This run uses the ASAP7 PDK with modified .lib files. The gates' delay, capacitance and power values were changed, so the results differ from those of the original ASAP7. The other PDK files (.lef, .gds, wire RC) are unchanged.

$ cat config.mk
export PLATFORM = asap7
export DESIGN_NAME = pci_bus_arbiter
export DESIGN_NICKNAME = d
export VERILOG_FILES = /design/src/rtl/pci_pkg.sv /design/src/rtl/pci_rr_picker.sv /design/src/rtl/pci_bus_arbiter.sv
export SDC_FILE = /design/constraint.sdc
export NUM_CORES = 1
export LEC_CHECK = 0
export ABC_AREA = 0
export BUFFER_PORTS_ARGS = -buffer_cell BUFx2_ASAP7_75t_R
export CAP_MARGIN = 15
export CELL_PAD_IN_SITES_DETAIL_PLACEMENT = 0
export CELL_PAD_IN_SITES_GLOBAL_PLACEMENT = 1
export CORE_MARGIN = 2
export CORE_UTILIZATION = 35
export CORNER = TC
export CTS_BUF_LIST = BUFx8_ASAP7_75t_R
export DETAILED_ROUTE_END_ITERATION = 10
export MAX_ROUTING_LAYER = M5
export PLACE_DENSITY = 0.69
export SYNTH_ARGS = -nofsm -noshare
export SYNTH_HDL_FRONTEND = slang
export SYNTH_HIERARCHICAL = 1
export SYNTH_MINIMUM_KEEP_SIZE = 0
export SYNTH_SLANG_ARGS = --single-unit
export TC_NLDM_LIB_FILES = /design/modified/asap7sc7p5t_AO_RVT_TT_nldm_211120.lib /design/modified/asap7sc7p5t_INVBUF_RVT_TT_nldm_220122.lib /design/modified/asap7sc7p5t_OA_RVT_TT_nldm_211120.lib /design/modified/asap7sc7p5t_SIMPLE_RVT_TT_nldm_211120.lib /design/modified/asap7sc7p5t_SEQ_RVT_TT_nldm_220123.lib
$ cat constraint.sdc
# times in ps, capacitances in fF
create_clock -name clk -period 244 [get_ports clk]
set_clock_uncertainty 15 [all_clocks]
set_input_delay 73.2 -clock clk [delete_from_list [all_inputs] [get_ports clk]]
set_output_delay 73.2 -clock clk [all_outputs]
set_load 2 [all_outputs]
$ cat src/rtl/pci_pkg.sv
// pci_pkg: shared definitions for the PCI bus model.
//   arb_state_t  - arbiter FSM states
//   DEV_*_ADDR   - device address constants for devices A, B, C
//   CMD_*        - PCI command codes used by the devices
package pci_pkg;

   typedef enum logic [1:0] {
      IDLE  = 2'd0,
      GRANT = 2'd1,
      BUSY  = 2'd2,
      TURN  = 2'd3
   } arb_state_t;

   localparam logic [7:0] DEV_A_ADDR = 8'hAD;
   localparam logic [7:0] DEV_B_ADDR = 8'hBD;
   localparam logic [7:0] DEV_C_ADDR = 8'hCD;

   localparam logic [3:0] CMD_WRITE = 4'b0011;
   localparam logic [3:0] CMD_READ  = 4'b0010;

endpackage

$ cat src/rtl/pci_rr_picker.sv
// pci_rr_picker: combinational round-robin requester selection.
//   req_n_i      - active-low request vector
//   last_owner_i - index served most recently (lowest priority now)
//   valid_o      - at least one request is pending
//   idx_o        - first requester strictly after last_owner_i, with wrap
module pci_rr_picker #(
   parameter int N = 3,
   parameter int W = $clog2(N)
) (
   input  logic [N-1:0] req_n_i,
   input  logic [W-1:0] last_owner_i,
   output logic         valid_o,
   output logic [W-1:0] idx_o
);

   always_comb begin
      int idx;
      idx     = 0;
      valid_o = 1'b0;
      idx_o   = '0;
      // Offset 1..N visits every index once, ending on last_owner itself,
      // so a lone requester that was just served still wins.
      for (int k = 1; k <= N; k++) begin
         idx = (int'(last_owner_i) + k) % N;
         if (!valid_o && !req_n_i[idx]) begin
            valid_o = 1'b1;
            idx_o   = W'(idx);
         end
      end
   end

endmodule

$ cat src/rtl/pci_bus_arbiter.sv
// pci_bus_arbiter: central round-robin arbiter for the shared PCI bus.
//   clk, rst  - bus clock, synchronous active-high reset
//   REQ       - active-low requests from devices (index 0..2 = A, B, C)
//   GNT       - active-low grants, at most one low at a time (registered)
//   FRAME     - bus FRAME, observed only, active low
//   IRDY      - bus IRDY, observed only, active low
//   owner     - index of current or most recent grantee (registered)
//   bus_busy  - high in GRANT and BUSY (registered)
// Optional feature: define PCI_ARB_GNT_TIMEOUT_EN to revoke a grant whose
// master does not start a transaction within GNT_TIMEOUT cycles.
import pci_pkg::*;

module pci_bus_arbiter #(
   parameter int N_MASTERS   = 3,
   parameter int GNT_TIMEOUT = 16,
   parameter int OWN_W       = $clog2(N_MASTERS)
) (
   input  logic                 clk,
   input  logic                 rst,
   input  logic [N_MASTERS-1:0] REQ,
   output logic [N_MASTERS-1:0] GNT,
   input  logic                 FRAME,
   input  logic                 IRDY,
   output logic [OWN_W-1:0]     owner,
   output logic                 bus_busy
);

   arb_state_t             state_q, state_d;
   logic [N_MASTERS-1:0]   gnt_q, gnt_d;
   logic [OWN_W-1:0]       owner_q, owner_d;
   logic [OWN_W-1:0]       last_q, last_d;
   logic                   busy_q, busy_d;
   logic                   pick_valid;
   logic [OWN_W-1:0]       pick_idx;
   logic                   expired;
   logic                   bus_idle;

   assign bus_idle = FRAME && IRDY;

   pci_rr_picker #(.N(N_MASTERS), .W(OWN_W)) u_picker (
      .req_n_i      (REQ),
      .last_owner_i (last_q),
      .valid_o      (pick_valid),
      .idx_o        (pick_idx)
   );

`ifdef PCI_ARB_GNT_TIMEOUT_EN
   localparam int               CNT_W   = $clog2(GNT_TIMEOUT + 1);
   localparam logic [CNT_W-1:0] CNT_MAX = CNT_W'(GNT_TIMEOUT);

   logic [CNT_W-1:0] cnt_q, cnt_d, cnt_inc;

   // Count includes the current GRANT cycle, so expiry lands after exactly
   // GNT_TIMEOUT cycles with the grant asserted. Saturates at CNT_MAX.
   assign cnt_inc = (cnt_q == CNT_MAX) ? cnt_q : cnt_q + CNT_W'(1);
   assign expired = (cnt_inc == CNT_MAX);

   always_comb begin
      cnt_d = cnt_q;
      if (state_q == IDLE)       cnt_d = '0;
      else if (state_q == GRANT) cnt_d = cnt_inc;
   end

   always_ff @(posedge clk) begin
      if (rst) cnt_q <= '0;
      else     cnt_q <= cnt_d;
   end
`else
   assign expired = 1'b0;
`endif

   always_comb begin
      state_d = state_q;
      gnt_d   = gnt_q;
      owner_d = owner_q;
      last_d  = last_q;
      busy_d  = busy_q;
      case (state_q)
         IDLE: begin
            if (bus_idle && pick_valid) begin
               gnt_d           = '1;
               gnt_d[pick_idx] = 1'b0;
               owner_d         = pick_idx;
               busy_d          = 1'b1;
               state_d         = GRANT;
            end
         end
         GRANT: begin
            // FRAME falling wins over a same-cycle withdrawal or expiry.
            if (!FRAME) begin
               state_d = BUSY;
            end else if (REQ[owner_q] || expired) begin
               gnt_d   = '1;
               busy_d  = 1'b0;
               state_d = TURN;
            end
         end
         BUSY: begin
            if (bus_idle) begin
               gnt_d   = '1;
               busy_d  = 1'b0;
               state_d = TURN;
            end
         end
         TURN: begin
            last_d  = owner_q;
            state_d = IDLE;
         end
         default: state_d = IDLE;
      endcase
   end

   always_ff @(posedge clk) begin
      if (rst) begin
         state_q <= IDLE;
         gnt_q   <= '1;
         owner_q <= '0;
         last_q  <= OWN_W'(N_MASTERS - 1);
         busy_q  <= 1'b0;
      end else begin
         state_q <= state_d;
         gnt_q   <= gnt_d;
         owner_q <= owner_d;
         last_q  <= last_d;
         busy_q  <= busy_d;
      end
   end

   assign GNT      = gnt_q;
   assign owner    = owner_q;
   assign bus_busy = busy_q;

endmodule

$ cat asap7_excerpts/config.mk
# Some lines of asap7/config.mk
# A value set with ?= is a default, which the design's own settings replace.
export DONT_USE_CELLS          = *x1p*_ASAP7* *xp*_ASAP7*
export DONT_USE_CELLS          += SDF* ICG*
export MIN_ROUTING_LAYER       ?= M2
export MIN_CLK_ROUTING_LAYER   ?= M4
export MAX_ROUTING_LAYER       ?= M7
$ cat asap7_excerpts/tech.lef
# Some lines of asap7/lef/asap7_tech_1x_201209.lef
LAYER M1
  TYPE ROUTING ;
  DIRECTION VERTICAL ;
  PITCH 0.036 ;
  WIDTH 0.018 ;
END M1
LAYER M2
  TYPE ROUTING ;
  DIRECTION HORIZONTAL ;
  WIDTH 0.018 ;
  PITCH 0.045 0.036 ;
END M2
LAYER M3
  TYPE ROUTING ;
  DIRECTION VERTICAL ;
  PITCH 0.036 ;
  WIDTH 0.018 ;
END M3
LAYER M4
  TYPE ROUTING ;
  DIRECTION HORIZONTAL ;
  PITCH 0.048 ;
  WIDTH 0.024 ;
END M4
LAYER M5
  TYPE ROUTING ;
  DIRECTION VERTICAL ;
  PITCH 0.048 ;
  WIDTH 0.024 ;
END M5
LAYER M6
  TYPE ROUTING ;
  DIRECTION HORIZONTAL ;
  PITCH 0.064 ;
  WIDTH 0.032 ;
END M6
LAYER M7
  TYPE ROUTING ;
  DIRECTION VERTICAL ;
  PITCH 0.064 ;
  WIDTH 0.032 ;
  TYPE ROUTING ;
  DIRECTION VERTICAL ;
END M7
# Some lines of asap7/lef/asap7sc7p5t_28_R_1x_220121a.lef
SITE asap7sc7p5t
  CLASS CORE ;
  SIZE 0.054 BY 0.270 ;
END asap7sc7p5t
$ cat asap7_excerpts/setRC.tcl
# Some lines of asap7/setRC.tcl
# Resistance in kohm and capacitance in fF, per um of wire. Final timing uses extracted values instead.
set_layer_rc -layer M2 -resistance 4.62311E-02 -capacitance 1.84542E-01
set_layer_rc -layer M3 -resistance 3.63251E-02 -capacitance 1.53955E-01
set_layer_rc -layer M4 -resistance 2.03083E-02 -capacitance 1.89434E-01
set_layer_rc -layer M5 -resistance 1.93005E-02 -capacitance 1.71593E-01
set_layer_rc -layer M6 -resistance 1.18619E-02 -capacitance 1.76146E-01
set_layer_rc -layer M7 -resistance 1.25311E-02 -capacitance 1.47030E-01
set_wire_rc -signal -resistance 3.23151E-02 -capacitance 1.73323E-01
set_wire_rc -clock -resistance 5.13971E-02 -capacitance 1.44549E-01
$ cat asap7_excerpts/modified/cells.lib
/* Modified .lib (not the original ASAP7 values) */
/* An excerpt, not the whole library; the values are the modified ones that the flow read. It holds,
   for a selection of cell families, the type with the most total area after synthesis (run 1). It
   also covers part of the worst setup path after synthesis (run 1). Some of that path's arcs have
   their delay table, with only the index points near the path's slews and loads. Of an arc's
   conditions, only those that set its delay on the path are kept. The other tables are samples, cut
   to their first index points. All files have the units and conditions of the first. Other cells,
   attributes and tables are omitted. */
/* /design/modified/asap7sc7p5t_AO_RVT_TT_nldm_211120.lib (modified) */
library (asap7sc7p5t_AO_RVT_TT_nldm_211120) {
  delay_model : table_lookup;
  capacitive_load_unit (1,ff);
  leakage_power_unit : "1pW";
  time_unit : "1ps";
  voltage_unit : "1V";
  nom_voltage : 0.7;
  lu_table_template (delay_template_7x7_x1) {
    variable_1 : input_net_transition;
    variable_2 : total_output_net_capacitance;
  }
  power_lut_template (power_template_7x7_x1) {
    variable_1 : input_transition_time;
    variable_2 : total_output_net_capacitance;
  }
  cell (AO211x2_ASAP7_75t_R) {
    area : 0.23328;
    pin (Y) {
      direction : output;
      function : "(A1 * A2) + (B) + (C)";
      max_capacitance : 92.16;
      timing () {
        related_pin : "B";
        timing_sense : positive_unate;
        timing_type : combinational;
        when : "(A1 * !A2 * !C)";
        cell_fall (delay_template_7x7_x1) {
          index_1 ("5, 10, 20");
          index_2 ("1.44, 2.88");
          values ( \
            "30.7592, 35.2487", \
            "32.4267, 36.9326", \
            "35.6732, 40.1654" \
          );
        }
      }
    }
    pin (A1) {
      direction : input;
      capacitance : 0.732768;
    }
    pin (A2) {
      direction : input;
      capacitance : 0.690436;
    }
    pin (B) {
      direction : input;
      capacitance : 0.664309;
    }
    pin (C) {
      direction : input;
      capacitance : 0.696494;
    }
  }
  cell (AO21x1_ASAP7_75t_R) {
    area : 0.08748;
    leakage_power () {
      value : 72.7998;
    }
    pin (Y) {
      direction : output;
      function : "(A1 * A2) + (B)";
      max_capacitance : 46.08;
      timing () {
        related_pin : "A2";
        timing_sense : positive_unate;
        timing_type : combinational;
        cell_rise (delay_template_7x7_x1) {
          index_1 ("20, 40, 80");
          index_2 ("0.72, 1.44");
          values ( \
            "27.59, 31.8574", \
            "32.8043, 37.1843", \
            "40.024, 44.4674" \
          );
        }
      }
      internal_power () {
        related_pin : "B";
        when : "(!A1 * !A2)";
        rise_power (power_template_7x7_x1) {
          index_1 ("5, 10");
          index_2 ("0.72, 1.44");
          values ( \
            "0.171822, 0.178714", \
            "0.16475, 0.171253" \
          );
        }
      }
    }
    pin (A1) {
      direction : input;
      capacitance : 0.45038;
    }
    pin (A2) {
      direction : input;
      capacitance : 0.461716;
    }
    pin (B) {
      direction : input;
      capacitance : 0.462297;
    }
  }
  cell (AOI21x1_ASAP7_75t_R) {
    area : 0.11664;
    pin (Y) {
      direction : output;
      function : "(!A1 * !B) + (!A2 * !B)";
      max_capacitance : 23.04;
      timing () {
        related_pin : "A2";
        timing_sense : negative_unate;
        timing_type : combinational;
        cell_rise (delay_template_7x7_x1) {
          index_1 ("5, 10, 20");
          index_2 ("0.72, 1.44, 2.88");
          values ( \
            "13.3294, 17.0072, 24.2893", \
            "15.1121, 18.8353, 26.1257", \
            "18.3512, 22.3206, 29.6624" \
          );
        }
      }
    }
    pin (A1) {
      direction : input;
      capacitance : 0.901141;
    }
    pin (A2) {
      direction : input;
      capacitance : 0.780264;
    }
    pin (B) {
      direction : input;
      capacitance : 0.91884;
    }
  }
}
/* /design/modified/asap7sc7p5t_INVBUF_RVT_TT_nldm_220122.lib (modified) */
library (asap7sc7p5t_INVBUF_RVT_TT_nldm_211120) {
  lu_table_template (delay_template_7x7_x1) {
    variable_1 : input_net_transition;
    variable_2 : total_output_net_capacitance;
  }
  cell (BUFx6f_ASAP7_75t_R) {
    area : 0.1458;
    leakage_power () {
      value : 270.12;
    }
    pin (Y) {
      direction : output;
      function : "A";
      max_capacitance : 184.32;
      timing () {
        related_pin : "A";
        timing_sense : positive_unate;
        timing_type : combinational;
        cell_rise (delay_template_7x7_x1) {
          index_1 ("5, 10");
          index_2 ("2.88, 5.76");
          values ( \
            "14.6889, 17.1104", \
            "16.4199, 18.8364" \
          );
        }
      }
    }
    pin (A) {
      direction : input;
      capacitance : 0.938239;
    }
  }
  cell (INVx1_ASAP7_75t_R) {
    area : 0.04374;
    leakage_power () {
      value : 35.2996;
    }
    pin (Y) {
      direction : output;
      function : "!A";
      max_capacitance : 46.08;
      timing () {
        related_pin : "A";
        timing_sense : negative_unate;
        timing_type : combinational;
        cell_rise (delay_template_7x7_x1) {
          index_1 ("5, 10");
          index_2 ("0.72, 1.44, 2.88");
          values ( \
            "8.91022, 12.6952, 20.0924", \
            "11.2222, 14.9845, 22.3336" \
          );
        }
      }
    }
    pin (A) {
      direction : input;
      capacitance : 0.68812;
    }
  }
}
/* /design/modified/asap7sc7p5t_OA_RVT_TT_nldm_211120.lib (modified) */
library (asap7sc7p5t_OA_RVT_TT_nldm_211120) {
  lu_table_template (delay_template_7x7_x1) {
    variable_1 : input_net_transition;
    variable_2 : total_output_net_capacitance;
  }
  cell (OA211x2_ASAP7_75t_R) {
    area : 0.11664;
    leakage_power () {
      value : 80.8075;
    }
    pin (Y) {
      direction : output;
      function : "(A1 * B * C) + (A2 * B * C)";
      max_capacitance : 92.16;
      timing () {
        related_pin : "A1";
        timing_sense : positive_unate;
        timing_type : combinational;
        cell_rise (delay_template_7x7_x1) {
          index_1 ("5, 10, 20");
          index_2 ("1.44, 2.88, 5.76");
          values ( \
            "24.4862, 28.3831, 34.8893", \
            "25.7977, 29.6995, 36.198", \
            "28.6786, 32.5662, 39.0455" \
          );
        }
      }
    }
    pin (A1) {
      direction : input;
      capacitance : 0.517378;
    }
    pin (A2) {
      direction : input;
      capacitance : 0.547922;
    }
    pin (B) {
      direction : input;
      capacitance : 0.417441;
    }
    pin (C) {
      direction : input;
      capacitance : 0.428721;
    }
  }
}
/* /design/modified/asap7sc7p5t_SIMPLE_RVT_TT_nldm_211120.lib (modified) */
library (asap7sc7p5t_SIMPLE_RVT_TT_nldm_211120) {
  lu_table_template (delay_template_7x7_x1) {
    variable_1 : input_net_transition;
    variable_2 : total_output_net_capacitance;
  }
  power_lut_template (power_template_7x7_x1) {
    variable_1 : input_transition_time;
    variable_2 : total_output_net_capacitance;
  }
  cell (AND2x2_ASAP7_75t_R) {
    area : 0.08748;
    leakage_power () {
      value : 74.893;
    }
    pin (Y) {
      direction : output;
      function : "(A * B)";
      max_capacitance : 92.16;
      timing () {
        related_pin : "A";
        timing_sense : positive_unate;
        timing_type : combinational;
        cell_fall (delay_template_7x7_x1) {
          index_1 ("20, 40, 80, 160");
          index_2 ("1.44, 2.88");
          values ( \
            "32.2829, 36.235", \
            "40.7165, 44.7824", \
            "53.3522, 57.7181", \
            "71.1511, 75.9833" \
          );
        }
      }
    }
    pin (A) {
      direction : input;
      capacitance : 0.555825;
    }
    pin (B) {
      direction : input;
      capacitance : 0.60527;
    }
  }
  cell (AND2x4_ASAP7_75t_R) {
    area : 0.1458;
    pin (Y) {
      direction : output;
      function : "(A * B)";
      max_capacitance : 184.32;
      timing () {
        related_pin : "B";
        timing_sense : positive_unate;
        timing_type : combinational;
        cell_rise (delay_template_7x7_x1) {
          index_1 ("10, 20, 40");
          index_2 ("2.88, 5.76");
          values ( \
            "25.6272, 30.1741", \
            "29.6889, 34.2242", \
            "35.9062, 40.555" \
          );
        }
      }
    }
    pin (A) {
      direction : input;
      capacitance : 1.17624;
    }
    pin (B) {
      direction : input;
      capacitance : 1.13438;
    }
  }
  cell (NAND2x1_ASAP7_75t_R) {
    area : 0.08748;
    leakage_power () {
      value : 52.0042;
    }
    pin (Y) {
      direction : output;
      function : "(!A) + (!B)";
      max_capacitance : 46.08;
      timing () {
        related_pin : "A";
        timing_sense : negative_unate;
        timing_type : combinational;
        cell_rise (delay_template_7x7_x1) {
          index_1 ("5, 10");
          index_2 ("0.72, 1.44");
          values ( \
            "8.71676, 11.2067", \
            "10.1577, 12.7294" \
          );
        }
      }
      internal_power () {
        related_pin : "B";
        rise_power (power_template_7x7_x1) {
          index_1 ("5, 10");
          index_2 ("0.72, 1.44");
          values ( \
            "0.201651, 0.209672", \
            "0.193718, 0.200002" \
          );
        }
      }
    }
    pin (A) {
      direction : input;
      capacitance : 0.950576;
    }
    pin (B) {
      direction : input;
      capacitance : 0.950718;
    }
  }
  cell (NOR2x1_ASAP7_75t_R) {
    area : 0.08748;
    leakage_power () {
      value : 36.9283;
    }
    pin (Y) {
      direction : output;
      function : "(!A * !B)";
      max_capacitance : 46.08;
      timing () {
        related_pin : "A";
        timing_sense : negative_unate;
        timing_type : combinational;
        cell_rise (delay_template_7x7_x1) {
          index_1 ("5, 10, 20");
          index_2 ("0.72, 1.44");
          values ( \
            "12.3449, 16.0767", \
            "14.3448, 18.1061", \
            "17.5202, 21.7056" \
          );
        }
      }
    }
    pin (A) {
      direction : input;
      capacitance : 0.831129;
    }
    pin (B) {
      direction : input;
      capacitance : 0.844259;
    }
  }
  cell (OR3x1_ASAP7_75t_R) {
    area : 0.08748;
    leakage_power () {
      value : 38.5267;
    }
    pin (Y) {
      direction : output;
      function : "(A) + (B) + (C)";
      max_capacitance : 46.08;
      timing () {
        related_pin : "A";
        timing_sense : positive_unate;
        timing_type : combinational;
        cell_rise (delay_template_7x7_x1) {
          index_1 ("5, 10");
          index_2 ("0.72, 1.44");
          values ( \
            "11.309, 13.9102", \
            "12.7333, 15.3297" \
          );
        }
      }
    }
    pin (A) {
      direction : input;
      capacitance : 0.496868;
    }
    pin (B) {
      direction : input;
      capacitance : 0.464572;
    }
    pin (C) {
      direction : input;
      capacitance : 0.464812;
    }
  }
  cell (XOR2x2_ASAP7_75t_R) {
    area : 0.16038;
    leakage_power () {
      value : 86.1462;
    }
    pin (Y) {
      direction : output;
      function : "(A * !B) + (!A * B)";
      max_capacitance : 92.16;
      timing () {
        related_pin : "A";
        timing_sense : positive_unate;
        timing_type : combinational;
        when : "!B";
        cell_rise (delay_template_7x7_x1) {
          index_1 ("5, 10, 20");
          index_2 ("1.44, 2.88, 5.76");
          values ( \
            "24.4132, 28.5535, 35.6494", \
            "25.6916, 29.8292, 36.9249", \
            "28.0622, 32.1804, 39.2514" \
          );
        }
      }
    }
    pin (A) {
      direction : input;
      capacitance : 1.07738;
    }
    pin (B) {
      direction : input;
      capacitance : 1.13728;
    }
  }
}
/* /design/modified/asap7sc7p5t_SEQ_RVT_TT_nldm_220123.lib (modified) */
library (asap7sc7p5t_SEQ_RVT_TT_nldm_220123) {
  lu_table_template (delay_template_7x7) {
    variable_1 : input_net_transition;
    variable_2 : total_output_net_capacitance;
  }
  power_lut_template (passive_power_template_7x1) {
    variable_1 : input_transition_time;
  }
  cell (DFFHQNx1_ASAP7_75t_R) {
    area : 0.2916;
    leakage_power () {
      value : 110.274;
    }
    pin (QN) {
      direction : output;
      function : "IQN";
      max_capacitance : 46.08;
      timing () {
        related_pin : "CLK";
        timing_sense : non_unate;
        timing_type : rising_edge;
        cell_fall (delay_template_7x7) {
          index_1 ("5, 10");
          index_2 ("1.44, 2.88, 5.76, 11.52");
          values ( \
            "66.3241, 77.2178, 93.4963, 120.524", \
            "68.6001, 79.4949, 95.7738, 122.795" \
          );
        }
      }
    }
    pin (CLK) {
      direction : input;
      capacitance : 0.370294;
      internal_power () {
        when : "(!D * !QN)";
        fall_power (passive_power_template_7x1) {
          index_1 ("5, 10");
          values ( \
            "0.602529, 0.598925" \
          );
        }
      }
    }
    pin (D) {
      direction : input;
      capacitance : 0.435881;
    }
    ff (IQN,IQNN) {
      clocked_on : "CLK";
      next_state : "!D";
    }
  }
}
(results with the modified .lib)
Use of the excerpt's cells after synthesis (run 1).
Cells by type: DFFHQNx1 (number 10, area 2.916 sq um); NAND2x1 (number 8, area 0.700 sq um); AO21x1 (number 7, area 0.612 sq um); OR3x1 (number 7, area 0.612 sq um); INVx1 (number 12, area 0.525 sq um); OA211x2 (number 4, area 0.467 sq um); AND2x2 (number 3, area 0.262 sq um); AO211x2 (number 1, area 0.233 sq um); AOI21x1 (number 2, area 0.233 sq um); NOR2x1 (number 2, area 0.175 sq um); XOR2x2 (number 1, area 0.160 sq um); AND2x4 (number 1, area 0.146 sq um); BUFx6f (number 1, area 0.146 sq um); other types (11) (number 19, area 1.895 sq um); total (number 78, area 9.083 sq um).

Slew, load and delay along the worst setup path after synthesis (run 1). No wires, ideal clock.

Path type: register -> register. Launch clock arrival: 0.0 ps.

Arcs: DFFHQNx1 (timing arc CLK -> QN, transitions rise -> fall, slew at the input 0.0 ps, load capacitance 3.67 fF, cell delay 79.4 ps, output arrival 79.4 ps); AND2x2 (timing arc A -> Y, transitions fall -> fall, slew at the input 52.3 ps, load capacitance 1.13 fF, cell delay 43.7 ps, output arrival 123.1 ps); AO211x2 (timing arc B -> Y, transitions fall -> fall, slew at the input 13.3 ps, load capacitance 1.24 fF, cell delay 32.9 ps, output arrival 156.0 ps); AOI21x1 (timing arc A2 -> Y, transitions fall -> rise, slew at the input 13.6 ps, load capacitance 1.95 fF, cell delay 22.7 ps, output arrival 178.6 ps); AO21x1 (timing arc A2 -> Y, transitions rise -> rise, slew at the input 31.8 ps, load capacitance 1.13 fF, cell delay 33.2 ps, output arrival 211.8 ps); AND2x4 (timing arc B -> Y, transitions rise -> rise, slew at the input 19.5 ps, load capacitance 0.44 fF, cell delay 25.6 ps, output arrival 237.4 ps).

Data arrival time: 237.4 ps. Data required time: 204.2 ps. Slack: -33.2 ps.

(results with the modified .lib)
==> flow_summary.rst, run 1 <==
.. list-table::
   :header-rows: 1

   * - Metric
     - Value
   * - Ratio of cells with drive above 1 in the final layout
     - 0.5583
   * - Ys flop type
     - DFFHQNx1_ASAP7_75t_R
   * - Detailed-routing iteration count for the pre-antenna-repair pass
     - 2
   * - Crit path arrival time
     - 182 ps
   * - Std cell rows
     - 18
   * - Antenna fix cells
     - 0
   * - Vias in the first global route
     - approximately 790
   * - Aggregate routed wire length
     - 194 um
   * - Detail Route Antenna Nets
     - 0
   * - Result of the run
     - finished, violations left
   * - Clk pwr share
     - 0.456
   * - Hold Slack
     - 35.47 ps
   * - Full die area
     - 82.70 um^2
   * - Commonest non-fill, non-tap cell in the layout
     - BUFx3_ASAP7_75t_R
   * - Detail-routed via count per cell
     - 4.872
   * - # IOs
     - 13
   * - Htree depth
     - 1
   * - Area of the mapped netlist
     - ~9.1 um^2
   * - Violation count after the first detailed-routing iteration
     - 4
   * - Sequential fraction of the synthesis area
     - 0.3210
   * - Crit Path Category
     - reg -> out
   * - DIE WIDTH
     - 9.094 um
   * - Internal power summed over all cells
     - 0.0001690 W
   * - Simple-gate share of the synthesized area
     - 0.2825
   * - Violated checks
     - setup timing
   * - Post-Syn Instances
     - just under 80
   * - Yosys cell types
     - 24
   * - Pleak
     - around 9 nW
   * - Most used cells in the layout excluding fill and tap cells
     - BUFx3_ASAP7_75t_R (27), INVx1_ASAP7_75t_R (11), DFFHQNx1_ASAP7_75t_R (10), BUFx2_ASAP7_75t_R (10), NAND2x1_ASAP7_75t_R (8)
   * - Pwr Density
     - 14,250 nW/um^2
   * - Final layout net count
     - 128
   * - Final worst setup slack
     - -26.22 ps
   * - Area share of the largest cell type after synthesis
     - 0.3210
   * - Area inside the core boundary
     - between 20 and 25 um^2
   * - IR drop worst, VDD
     - about 0.0054 V
   * - Overall Global Routing Usage
     - 0.04109
   * - Buffers on Ports
     - 12
   * - Main combinational cell family by area after synthesis
     - simple AND/OR/NAND/NOR gates
   * - Synth top area cells
     - DFFHQNx1_ASAP7_75t_R (32%), NAND2x1_ASAP7_75t_R (7.7%), AO21x1_ASAP7_75t_R (6.7%), OR3x1_ASAP7_75t_R (6.7%), INVx1_ASAP7_75t_R (5.8%)
   * - Clock Tree Buf Depth
     - 2
   * - Clock buffers created by TritonCTS
     - 3
   * - CP Capture Type
     - output pin
   * - Required time at the worst-slack endpoint
     - 156 ps
   * - Final Cycle Share
     - 1.107
   * - CTS tree
     - done
   * - Height of the chip
     - 9.094 um
   * - Relative area change from synthesis to final layout
     - 56.35%
   * - Startpoint Class
     - register
   * - Wire length per cell after detailed routing
     - 1.244 um
   * - Synthesized-area fraction occupied by ao, oa, aoi and oai cells
     - 0.2504
   * - Total DRC errors in the routed layout
     - 0
   * - Number of sinks handled by clock tree synthesis
     - 10
   * - Worst slack after detailed placement
     - -41.94 ps
   * - Number of endpoints with negative hold slack in the final report
     - 0
   * - Initial core utilization
     - 0.3721
   * - Pin count of the biggest net entering global routing
     - 8
   * - Slew at the pin with the worst max-slew slack
     - 66.98 ps
   * - Xor and xnor area share after synthesis
     - 0.01766
   * - Switching portion of total power
     - 0.1643
   * - Detailed placement HPWL
     - 157.2 um
   * - Shortest clock period the worst path allows after layout
     - 270.2 ps
   * - Setup repair after global routing missed its margin
     - yes
   * - Count of warnings emitted by yosys
     - 33
   * - Sequential power share
     - 0.279
   * - Placed Cells incl. Taps
     - between 100 and 150
   * - Root buffer cell
     - BUFx8_ASAP7_75t_R
   * - Synth Net Count
     - 85
   * - Count of pins over their slew limit
     - 0
   * - Async set or reset register ratio after synthesis
     - 0
   * - Post-synthesis sequential element count
     - 10
   * - RePlAce Congestion
     - 0.5348
   * - Routed vias
     - 760
   * - R2R cell count
     - 5
   * - Non-filler instance count after layout
     - roughly 160
   * - Clk slew on worst S/H paths
     - 11 ps
   * - Switching Power
     - 0.00003325 W
   * - Proportion of power drawn by combinational gates
     - 0.264
   * - Worst-skew pair later-pin latency
     - around 41 ps
   * - Total global routing overflow
     - 0
   * - Hold/Removal Path Class
     - in -> reg
   * - Tot Pwr
     - between 0.0002 and 0.00025 W
   * - Final setup violation count
     - 8
   * - Most area-hungry cell type in the Yosys netlist
     - DFFHQNx1_ASAP7_75t_R
   * - Synthesized area divided by synthesized cell count
     - 0.1164 um^2
   * - Adder-cell area share of the yosys netlist
     - 0
   * - Maximum clock rate
     - around 3700 MHz
   * - Slew headroom
     - 0.7907
   * - Crit path max fanout
     - 4
   * - Cells on Worst Hold Path
     - 2
   * - Number of violations of the max-capacitance limit
     - 0
   * - Wire length of the first global-routing pass
     - 324 um
==> Yosys cell counts, types with 2 or more instances <==
cell type	count
NOR2x1_ASAP7_75t_R	2
INVx1_ASAP7_75t_R	12
INVx2_ASAP7_75t_R	4
AOI21x1_ASAP7_75t_R	2
OA211x2_ASAP7_75t_R	4
DFFHQNx1_ASAP7_75t_R	10
OA21x2_ASAP7_75t_R	4
NAND2x1_ASAP7_75t_R	8
AND2x2_ASAP7_75t_R	3
AO21x1_ASAP7_75t_R	7
AND3x1_ASAP7_75t_R	3
OR3x1_ASAP7_75t_R	7
==> logic make-up (layout without fill, tap and decap cells) <==
group	count (synthesis)	in the layout
buffers and inverters	20	62
AND/OR/NAND/NOR	27	27
flip-flops	10	10
AO/OA/AOI/OAI	20	20
XOR/XNOR	1	1
==> flip-flops by register name, summed over array words and instances (netlist names) <==
register  cells
state_q       2
last_q        2
GNT           3
bus_busy      1
owner         2
==> through the flow <==
step / util / area [um^2] / TNS (ps)
4_1_cts: 0.5729 / 13.98 / -149.7
3_3_place_gp: 0.5167 / 12.61 / -180.0
2_1_floorplan: - / 9.098 / -108.4
6_report: 0.5818 / 14.20 / -147.2
3_5_place_dp: 0.5167 / 12.61 / -191.6
5_1_grt: 0.5818 / 14.20 / -210.3
==> worst max-delay path, stage by stage (launching register included) <==
cell                  delay, ps
DFFHQNx1_ASAP7_75t_R         82
INVx2_ASAP7_75t_R            20
BUFx3_ASAP7_75t_R            22
BUFx6f_ASAP7_75t_R           16
==> cell type report <==
class                           instances  area (um^2)
Clock buffer                            3       0.5249
Sequential cell                        10        2.916
Tap cell                               36        1.050
Fill cell                             157        10.21
Clock inverter                          1      0.04374
Timing Repair Buffer                   41        3.674
Inverter                               17       0.8748
Multi-Input combinational cell         48        5.118
==> metal layers <==
metal / GRT usage / routed length, um / share of wire / vias to the layer above
M7: - / 0 / 0 / -
M6: - / 0 / 0 / 0
M5: 0.01808 / 10 / 0.052 / 0
M4: 0.01988 / 16 / 0.082 / 9
M3: 0.05977 / 92 / 0.47 / 23
M2: 0.05770 / 74 / 0.38 / 389
M1: - / - / - / 339
==> power groups by stage <==
| stage | sequential [W] | clock, W | combinational (W) |
|---|---|---|---|
| 2_1_floorplan | 0.0000580 | 0 | 0.0000260 |
| 3_3_place_gp | 0.0000578 | 0 | 0.0000452 |
| 4_1_cts | 0.0000566 | 0.0000931 | 0.0000520 |
| 3_5_place_dp | 0.0000578 | 0 | 0.0000453 |
| 6_report | 0.0000565 | 0.0000923 | 0.0000534 |
| 5_1_grt | 0.0000566 | 0.0000954 | 0.0000552 |
==> timing repair <==
| action | in CTS | in global routing |
|---|---|---|
| endpoints found under the setup margin | 8 | 9 |
| setup buffers | 6 | 1 |
| resized for setup | 8 | 3 |
| hold buffers | 0 | 0 |
| pin swaps | 11 | 5 |
==> worst paths after layout <==
kind	startpoint	slack, ps	to
max	owner[1]$_SDFFE_PP0P_	-26	owner[1]
min	rst	35	state_q[1]$_SDFFE_PP0P_
min reg2reg	GNT[1]$_SDFFE_PP1P_	84	GNT[1]$_SDFFE_PP1P_
max reg2reg	owner[1]$_SDFFE_PP0P_	-22	bus_busy$_SDFFE_PP0P_
Note: power is estimated with default switching activity, not from simulation.
==> run 2: changes to the inputs <==
SLEW_MARGIN = 20   (was default)
SYNTH_HIERARCHICAL = default   (was 1)
SYNTH_MINIMUM_KEEP_SIZE = default   (was 0)
(results with the modified .lib)
==> flow_summary.rst, run 2 <==
.. list-table::
   :header-rows: 1

   * - Metric
     - Value
   * - Clock buffers created by TritonCTS
     - 3
   * - Detail Route Antenna Nets
     - 0
   * - Area of the mapped netlist
     - 8.500 um^2
   * - Full die area
     - around 80 um^2
   * - Cell breakdown of the critical path
     - BUFx3 > AND2x4 > AO21x1 > AO221x1 > AO31x2 > OA22x2
   * - CTS tree
     - done
   * - Non-filler instance count after layout
     - 135
   * - Required time at the worst-slack endpoint
     - 265 ps
   * - Post-Syn Instances
     - 70
   * - Htree depth
     - 1
   * - Family with the most delay on the worst path
     - compound AO/OA/AOI/OAI gates
   * - Hold/Removal Path Class
     - in -> reg
   * - IR drop worst, VDD
     - 0.005406 V
   * - Tot Pwr
     - 0.0001763 W
   * - Leading post-synthesis cells by instance count
     - INVx1_ASAP7_75t_R (12), NAND2x1_ASAP7_75t_R (11), DFFHQNx1_ASAP7_75t_R (10)
   * - Final layout net count
     - 110
   * - Crit path buf inv count
     - 1
   * - Most used cells in the layout excluding fill and tap cells
     - BUFx3_ASAP7_75t_R (19), INVx1_ASAP7_75t_R (11), NAND2x1_ASAP7_75t_R (11)
   * - Wire length per cell after detailed routing
     - 1.304 um
   * - Violation count after the first detailed-routing iteration
     - 5
   * - Most heavily used metal layer in global routing
     - M2
   * - Most area-hungry cell type in the Yosys netlist
     - DFFHQNx1_ASAP7_75t_R
   * - Sequential fraction of the synthesis area
     - 0.3431
   * - Worst-skew pair later-pin latency
     - roughly 41 ps
   * - Final worst setup slack
     - -22.06 ps
   * - Post-synthesis sequential element count
     - 10
   * - Startpoint Class
     - register
   * - Total Negative Setup Slacks
     - -137.9 ps
   * - Detailed placement HPWL
     - ~140 um
   * - Aggregate routed wire length
     - 176 um
   * - Worst hold path startpoint
     - rst
   * - # IOs
     - 13
   * - Switching portion of total power
     - 0.1512
   * - Initial core utilization
     - 0.3810
   * - Final Cycle Share
     - 1.090
   * - Clk slew on worst S/H paths
     - about 11 ps
   * - Cells on Worst Hold Path
     - 2
   * - Clock Tree Buf Depth
     - 2
   * - Final setup violation count
     - 7
   * - Routed vias
     - 661
   * - Number of endpoints with negative hold slack in the final report
     - 0
   * - Sequential power share
     - 0.314
   * - Yosys cell types
     - 24
   * - Synthesized area divided by synthesized cell count
     - 0.1214 um^2
   * - Cts hold-fix bufs
     - 0
   * - Global-route track usage on M3
     - 0.05360
   * - Crit path arrival time
     - around 290 ps
   * - Area inside the core boundary
     - 22.31 um^2
   * - Synth Net Count
     - 77
   * - Ys flop type
     - DFFHQNx1_ASAP7_75t_R
   * - Most numerous cell in the Yosys netlist
     - INVx1_ASAP7_75t_R
   * - Overall Global Routing Usage
     - 0.03817
   * - Proportion of power drawn by combinational gates
     - 0.176
   * - Number of sinks handled by clock tree synthesis
     - 10
   * - Critical Path Slowest Stage Cell
     - DFFHQNx1_ASAP7_75t_R
   * - Count of warnings emitted by yosys
     - 1
   * - Pleak
     - 8.086 nW
   * - Total DRC errors in the routed layout
     - 0
   * - Setup repair after global routing missed its margin
     - yes
   * - Relative area change from synthesis to final layout
     - 48.72%
   * - Maximum clock rate
     - 3759 MHz
   * - RePlAce Congestion
     - between 0.5 and 0.6
   * - R2R cell count
     - 6
   * - Number of violations of the max-capacitance limit
     - 0
   * - Buffers on Ports
     - 12
   * - M4 GRT Util
     - 0.02016
   * - Count of fill cells added during filler insertion
     - around 110
   * - Total global routing overflow
     - 0
   * - Crit-path max cell delay
     - roughly 67 ps
   * - M2 capacity usage during global routing
     - 0.05726
   * - Wire length of the first global-routing pass
     - 289 um
   * - FF-to-FF setup slack
     - -22 ps
   * - Number of flip-flops in the largest register
     - 3
   * - Clk pwr share
     - 0.510
   * - Detailed-routing iteration count for the pre-antenna-repair pass
     - 2
   * - Antenna fix cells
     - 0
   * - Root buffer cell
     - BUFx8_ASAP7_75t_R
   * - Pin count of the biggest net entering global routing
     - 7
   * - Height of the chip
     - 8.928 um
   * - Worst slack after detailed placement
     - -37.71 ps
   * - Ratio of cells with drive above 1 in the final layout
     - 0.5545
   * - Worst r2r dst
     - GNT[1]$_SDFFE_PP1P_
   * - Pwr Density
     - 13,950 nW/um^2
   * - Crit path max fanout
     - 4
   * - Vias in the first global route
     - 698
   * - Violated checks
     - setup timing
   * - Crit Path Category
     - reg -> reg
   * - Shortest clock period the worst path allows after layout
     - about 270 ps
   * - Slew headroom
     - 0.8173
   * - Result of the run
     - finished, violations left
   * - Async set or reset register ratio after synthesis
     - 0
   * - Detail-routed via count per cell
     - 4.896
   * - DIE WIDTH
     - about 8.9 um
   * - Area share of the largest cell type after synthesis
     - 0.3431
   * - WHS Endpoint
     - owner[1]$_SDFFE_PP0P_
   * - Std cell rows
     - 17
   * - Worst R2R Start
     - owner[0]$_SDFFE_PP0P_
   * - Commonest non-fill, non-tap cell in the layout
     - BUFx3_ASAP7_75t_R
   * - CP Capture Type
     - register
   * - Count of pins over their slew limit
     - 0
   * - Internal power summed over all cells
     - between 0.0001 and 0.00015 W
   * - Synth top area cells
     - DFFHQNx1_ASAP7_75t_R (34%), NAND2x1_ASAP7_75t_R (11%), INVx1_ASAP7_75t_R (6.2%), OA22x2_ASAP7_75t_R (5.1%), AO21x1_ASAP7_75t_R (4.1%)
   * - Switching Power
     - 0.00002666 W
   * - Slew at the pin with the worst max-slew slack
     - 58.45 ps
   * - Placed Cells incl. Taps
     - about 130
[run 2: power by group through the flow]
stage	logic [W]	registers (W)	clock network, W
2_1_floorplan	0.0000182	0.0000565	0
5_1_grt	0.0000322	0.0000554	0.0000930
3_3_place_gp	0.0000273	0.0000566	0
6_report	0.0000310	0.0000553	0.0000899
4_1_cts	0.0000307	0.0000553	0.0000905
3_5_place_dp	0.0000273	0.0000566	0
[run 2: cell families after synthesis]
family          Yosys count  share of synthesized area
compound gates           19                     0.2710
buf+inv                  18                     0.1235
simple gates             23                     0.2624
flops                    10                     0.3431
[run 2: per-stage QoR]
stage               instance area [um^2]  hold slack, ps    util
finish                             12.64           34.61  0.5667
global route                       12.64           35.83  0.5667
CTS                                12.38           34.99  0.5549
detailed placement                 11.10           50.21  0.4974
global placement                   11.10           49.86  0.4974
floorplan                          8.500           48.37       -
[run 2: how the worst max path moves through the flow]
stage | from | endpoint | slack, ps | cells after the start
after floorplan | owner[0]$_SDFFE_PP0P_ | GNT[0]$_SDFFE_PP1P_ | -26 | 5
after CTS | owner[0]$_SDFFE_PP0P_ | GNT[1]$_SDFFE_PP1P_ | -22 | 6
after global routing | owner[0]$_SDFFE_PP0P_ | GNT[2]$_SDFFE_PP1P_ | -27 | 6
final | owner[0]$_SDFFE_PP0P_ | GNT[1]$_SDFFE_PP1P_ | -22 | 6
after detailed placement | REQ[0] | bus_busy$_SDFFE_PP0P_ | -38 | 6
after global placement | REQ[0] | bus_busy$_SDFFE_PP0P_ | -36 | 6
[run 2: final cells by class]
type                    count  area, um^2  area share
clock buffers               3      0.5249     0.04152
flip-flops and latches     10       2.916      0.2307
inverters                  14      0.6561     0.05190
well taps                  34      0.9914     0.07843
repair buffers             32       2.901      0.2295
multi-input cells          42       4.651      0.3679
[run 2: repair_timing]
item,4_1_cts,5_1_grt
setup buffers,5,2
gates resized for setup,9,3
pin swaps,0,1
endpoints found under the setup margin,8,9
[run 2: routing by layer]
metal | wire length [um] | vias up
M6 | 0 | 0
M4 | 15 | 9
M2 | 70 | 334
M1 | - | 287
M3 | 79 | 31
M5 | 10 | 0
M7 | 0 | -
==> run 3: changes to the inputs <==
PLACE_DENSITY = 0.77   (was 0.69)
(results with the modified .lib)
==> flow_summary.rst, run 3 (same netlist as run 2, synthesis figures left out) <==
.. list-table::
   :header-rows: 1

   * - Metric
     - Value
   * - Pleak
     - 7.461 nW
   * - IR drop worst, VDD
     - roughly 0.0063 V
   * - CTS tree
     - done
   * - Detail-routed via count per cell
     - around 5.0
   * - Final setup violation count
     - 7
   * - Cell area after placement
     - 11.18 um^2
   * - Overall Global Routing Usage
     - 0.03794
   * - Family with the most delay on the worst path
     - flip-flops
   * - Wire length of the first global-routing pass
     - 300 um
   * - Result of the run
     - finished, violations left
   * - Non-filler instance count after layout
     - 133
   * - # IOs
     - 13
   * - Tot Pwr
     - 0.0001748 W
   * - Area inside the core boundary
     - 22.31 um^2
   * - Number of sinks handled by clock tree synthesis
     - 10
   * - Switching Power
     - between 0.00002 and 0.00003 W
   * - Htree depth
     - 1
   * - Relative area change from synthesis to final layout
     - 44.26%
   * - Violated checks
     - setup timing
   * - Wire length per cell after detailed routing
     - around 1.3 um
   * - Vias in the first global route
     - 694
   * - Switching portion of total power
     - 0.1461
   * - End-of-flow core utilization
     - 0.5497
   * - Violation count after the first detailed-routing iteration
     - 7
   * - Cell breakdown of the critical path
     - BUFx3 > INVx2 > BUFx6f > BUFx6f
   * - Hold/Removal Path Class
     - in -> reg
   * - Pwr Density
     - 14,260 nW/um^2
   * - Antenna fix cells
     - 0
   * - Internal power summed over all cells
     - between 0.0001 and 0.00015 W
   * - Worst-skew pair later-pin latency
     - 41 ps
   * - Routed vias
     - 659
   * - Height of the chip
     - approximately 8.9 um
   * - Most used cells in the layout excluding fill and tap cells
     - BUFx3_ASAP7_75t_R (17), INVx1_ASAP7_75t_R (12), NAND2x1_ASAP7_75t_R (11)
   * - Post-route cell area
     - 12.26 um^2
   * - Clk pwr share
     - 0.509
   * - Crit-path max cell delay
     - roughly 70 ps
   * - Setup repair after global routing missed its margin
     - yes
   * - Clk slew on worst S/H paths
     - a little over 10 ps
   * - Amount of wire on M4 after detailed routing
     - 17 um
   * - Number of endpoints with negative hold slack in the final report
     - 0
   * - Proportion of power drawn by combinational gates
     - 0.176
   * - Number of violations of the max-capacitance limit
     - 0
   * - Required time at the worst-slack endpoint
     - 156 ps
   * - Final layout net count
     - roughly 110
   * - Slew headroom
     - 0.8134
   * - Count of pins over their slew limit
     - 0
   * - Clock Tree Buf Depth
     - 2
   * - Wire length on M2
     - 68 um
   * - Pin count of the biggest net entering global routing
     - 6
   * - Sequential power share
     - 0.315
   * - Slew at the pin with the worst max-slew slack
     - 59.71 ps
   * - Std cell rows
     - 17
   * - Full die area
     - 79.71 um^2
   * - Startpoint Class
     - register
   * - Most numerous cell on the critical path
     - BUFx6f_ASAP7_75t_R
   * - Crit path max fanout
     - 2
   * - Shortest clock period the worst path allows after layout
     - 266.2 ps
   * - Total global routing overflow
     - 0
   * - Total DRC errors in the routed layout
     - 0
   * - Total Negative Setup Slacks
     - -133.1 ps
   * - Crit path buf inv count
     - 4
   * - Detailed placement HPWL
     - roughly 140 um
   * - Critical Path Slowest Stage Cell
     - DFFHQNx1_ASAP7_75t_R
   * - Buffers on Ports
     - 12
   * - Maximum clock rate
     - 3757 MHz
   * - Crit path arrival time
     - approximately 180 ps
   * - Detail Route M3 WL
     - ~84 um
   * - Clock buffers created by TritonCTS
     - 3
   * - Initial core utilization
     - 0.3810
   * - Ratio of cells with drive above 1 in the final layout
     - 0.5253
   * - RePlAce Congestion
     - 0.5523
   * - Placed Cells incl. Taps
     - approximately 130
   * - Commonest non-fill, non-tap cell in the layout
     - BUFx3_ASAP7_75t_R
   * - CP Capture Type
     - output pin
   * - Detail Route Antenna Nets
     - 0
   * - Detailed-routing iteration count for the pre-antenna-repair pass
     - 2
   * - Final worst setup slack
     - -22.16 ps
   * - Crit Path Category
     - reg -> out
   * - Root buffer cell
     - BUFx8_ASAP7_75t_R
   * - Final Cycle Share
     - 1.091
   * - Number of flip-flops in the largest register
     - 3
   * - DIE WIDTH
     - 8.928 um
   * - Aggregate routed wire length
     - around 180 um
run 3: cell count changes in the layout (fill, tap and decap cells not counted), sizes merged:
cell / change
BUF: -2
run 3: layer usage:
metal | vias to the layer above | track usage | part of all wire
M2 | 344 | 0.05726 | 0.38
M5 | 0 | 0.007849 | 0.040
M1 | 283 | - | -
M7 | - | - | 0
M4 | 6 | 0.01757 | 0.096
M3 | 26 | 0.05908 | 0.47
M6 | 0 | - | 0
run 3: final cells by class:
| type | instances | area (um^2) |
|---|---|---|
| Fill cell | 119 | 10.05 |
| Multi-Input combinational cell | 42 | 4.534 |
| Sequential cell | 10 | 2.916 |
| Timing Repair Buffer | 30 | 2.654 |
| Tap cell | 34 | 0.9914 |
| Inverter | 14 | 0.6415 |
| Clock buffer | 3 | 0.5249 |
run 3: power by group through the flow:
stage          clock (W)  combinational, W  sequential (W)
2_1_floorplan          0         0.0000182       0.0000565
3_3_place_gp           0         0.0000280       0.0000564
3_5_place_dp           0         0.0000281       0.0000564
4_1_cts        0.0000895         0.0000308       0.0000551
5_1_grt        0.0000912         0.0000320       0.0000552
6_report       0.0000890         0.0000307       0.0000551
run 3: stage by stage:
step / hold WS, ps / setup WS [ps]
after floorplan: 48.37 / -25.88
after global placement: 49.73 / -38.31
after detailed placement: 49.98 / -39.96
after CTS: 41.83 / -20.14
after global routing: 42.91 / -27.07
final: 41.99 / -22.16
run 3: path summary, 6_finish.rpt:
kind,from,to,slack [ps],depth (start not counted)
max,owner[0]$_SDFFE_PP0P_,owner[0],-22,4
min,FRAME,state_q[0]$_SDFFE_PP0P_,42,2
max reg2reg,owner[0]$_SDFFE_PP0P_,GNT[2]$_SDFFE_PP1P_,-21,6
min reg2reg,bus_busy$_SDFFE_PP0P_,bus_busy$_SDFFE_PP0P_,63,2
run 3: repair_timing:
| item | CTS | global route |
|---|---|---|
| setup endpoints to repair | 8 | 7 |
| setup buffers | 4 | 0 |
| hold buffers | 0 | 0 |
| pin swaps | 2 | 1 |
| gates resized for setup | 7 | 0 |
| endpoints found under the hold margin | 0 | 0 |
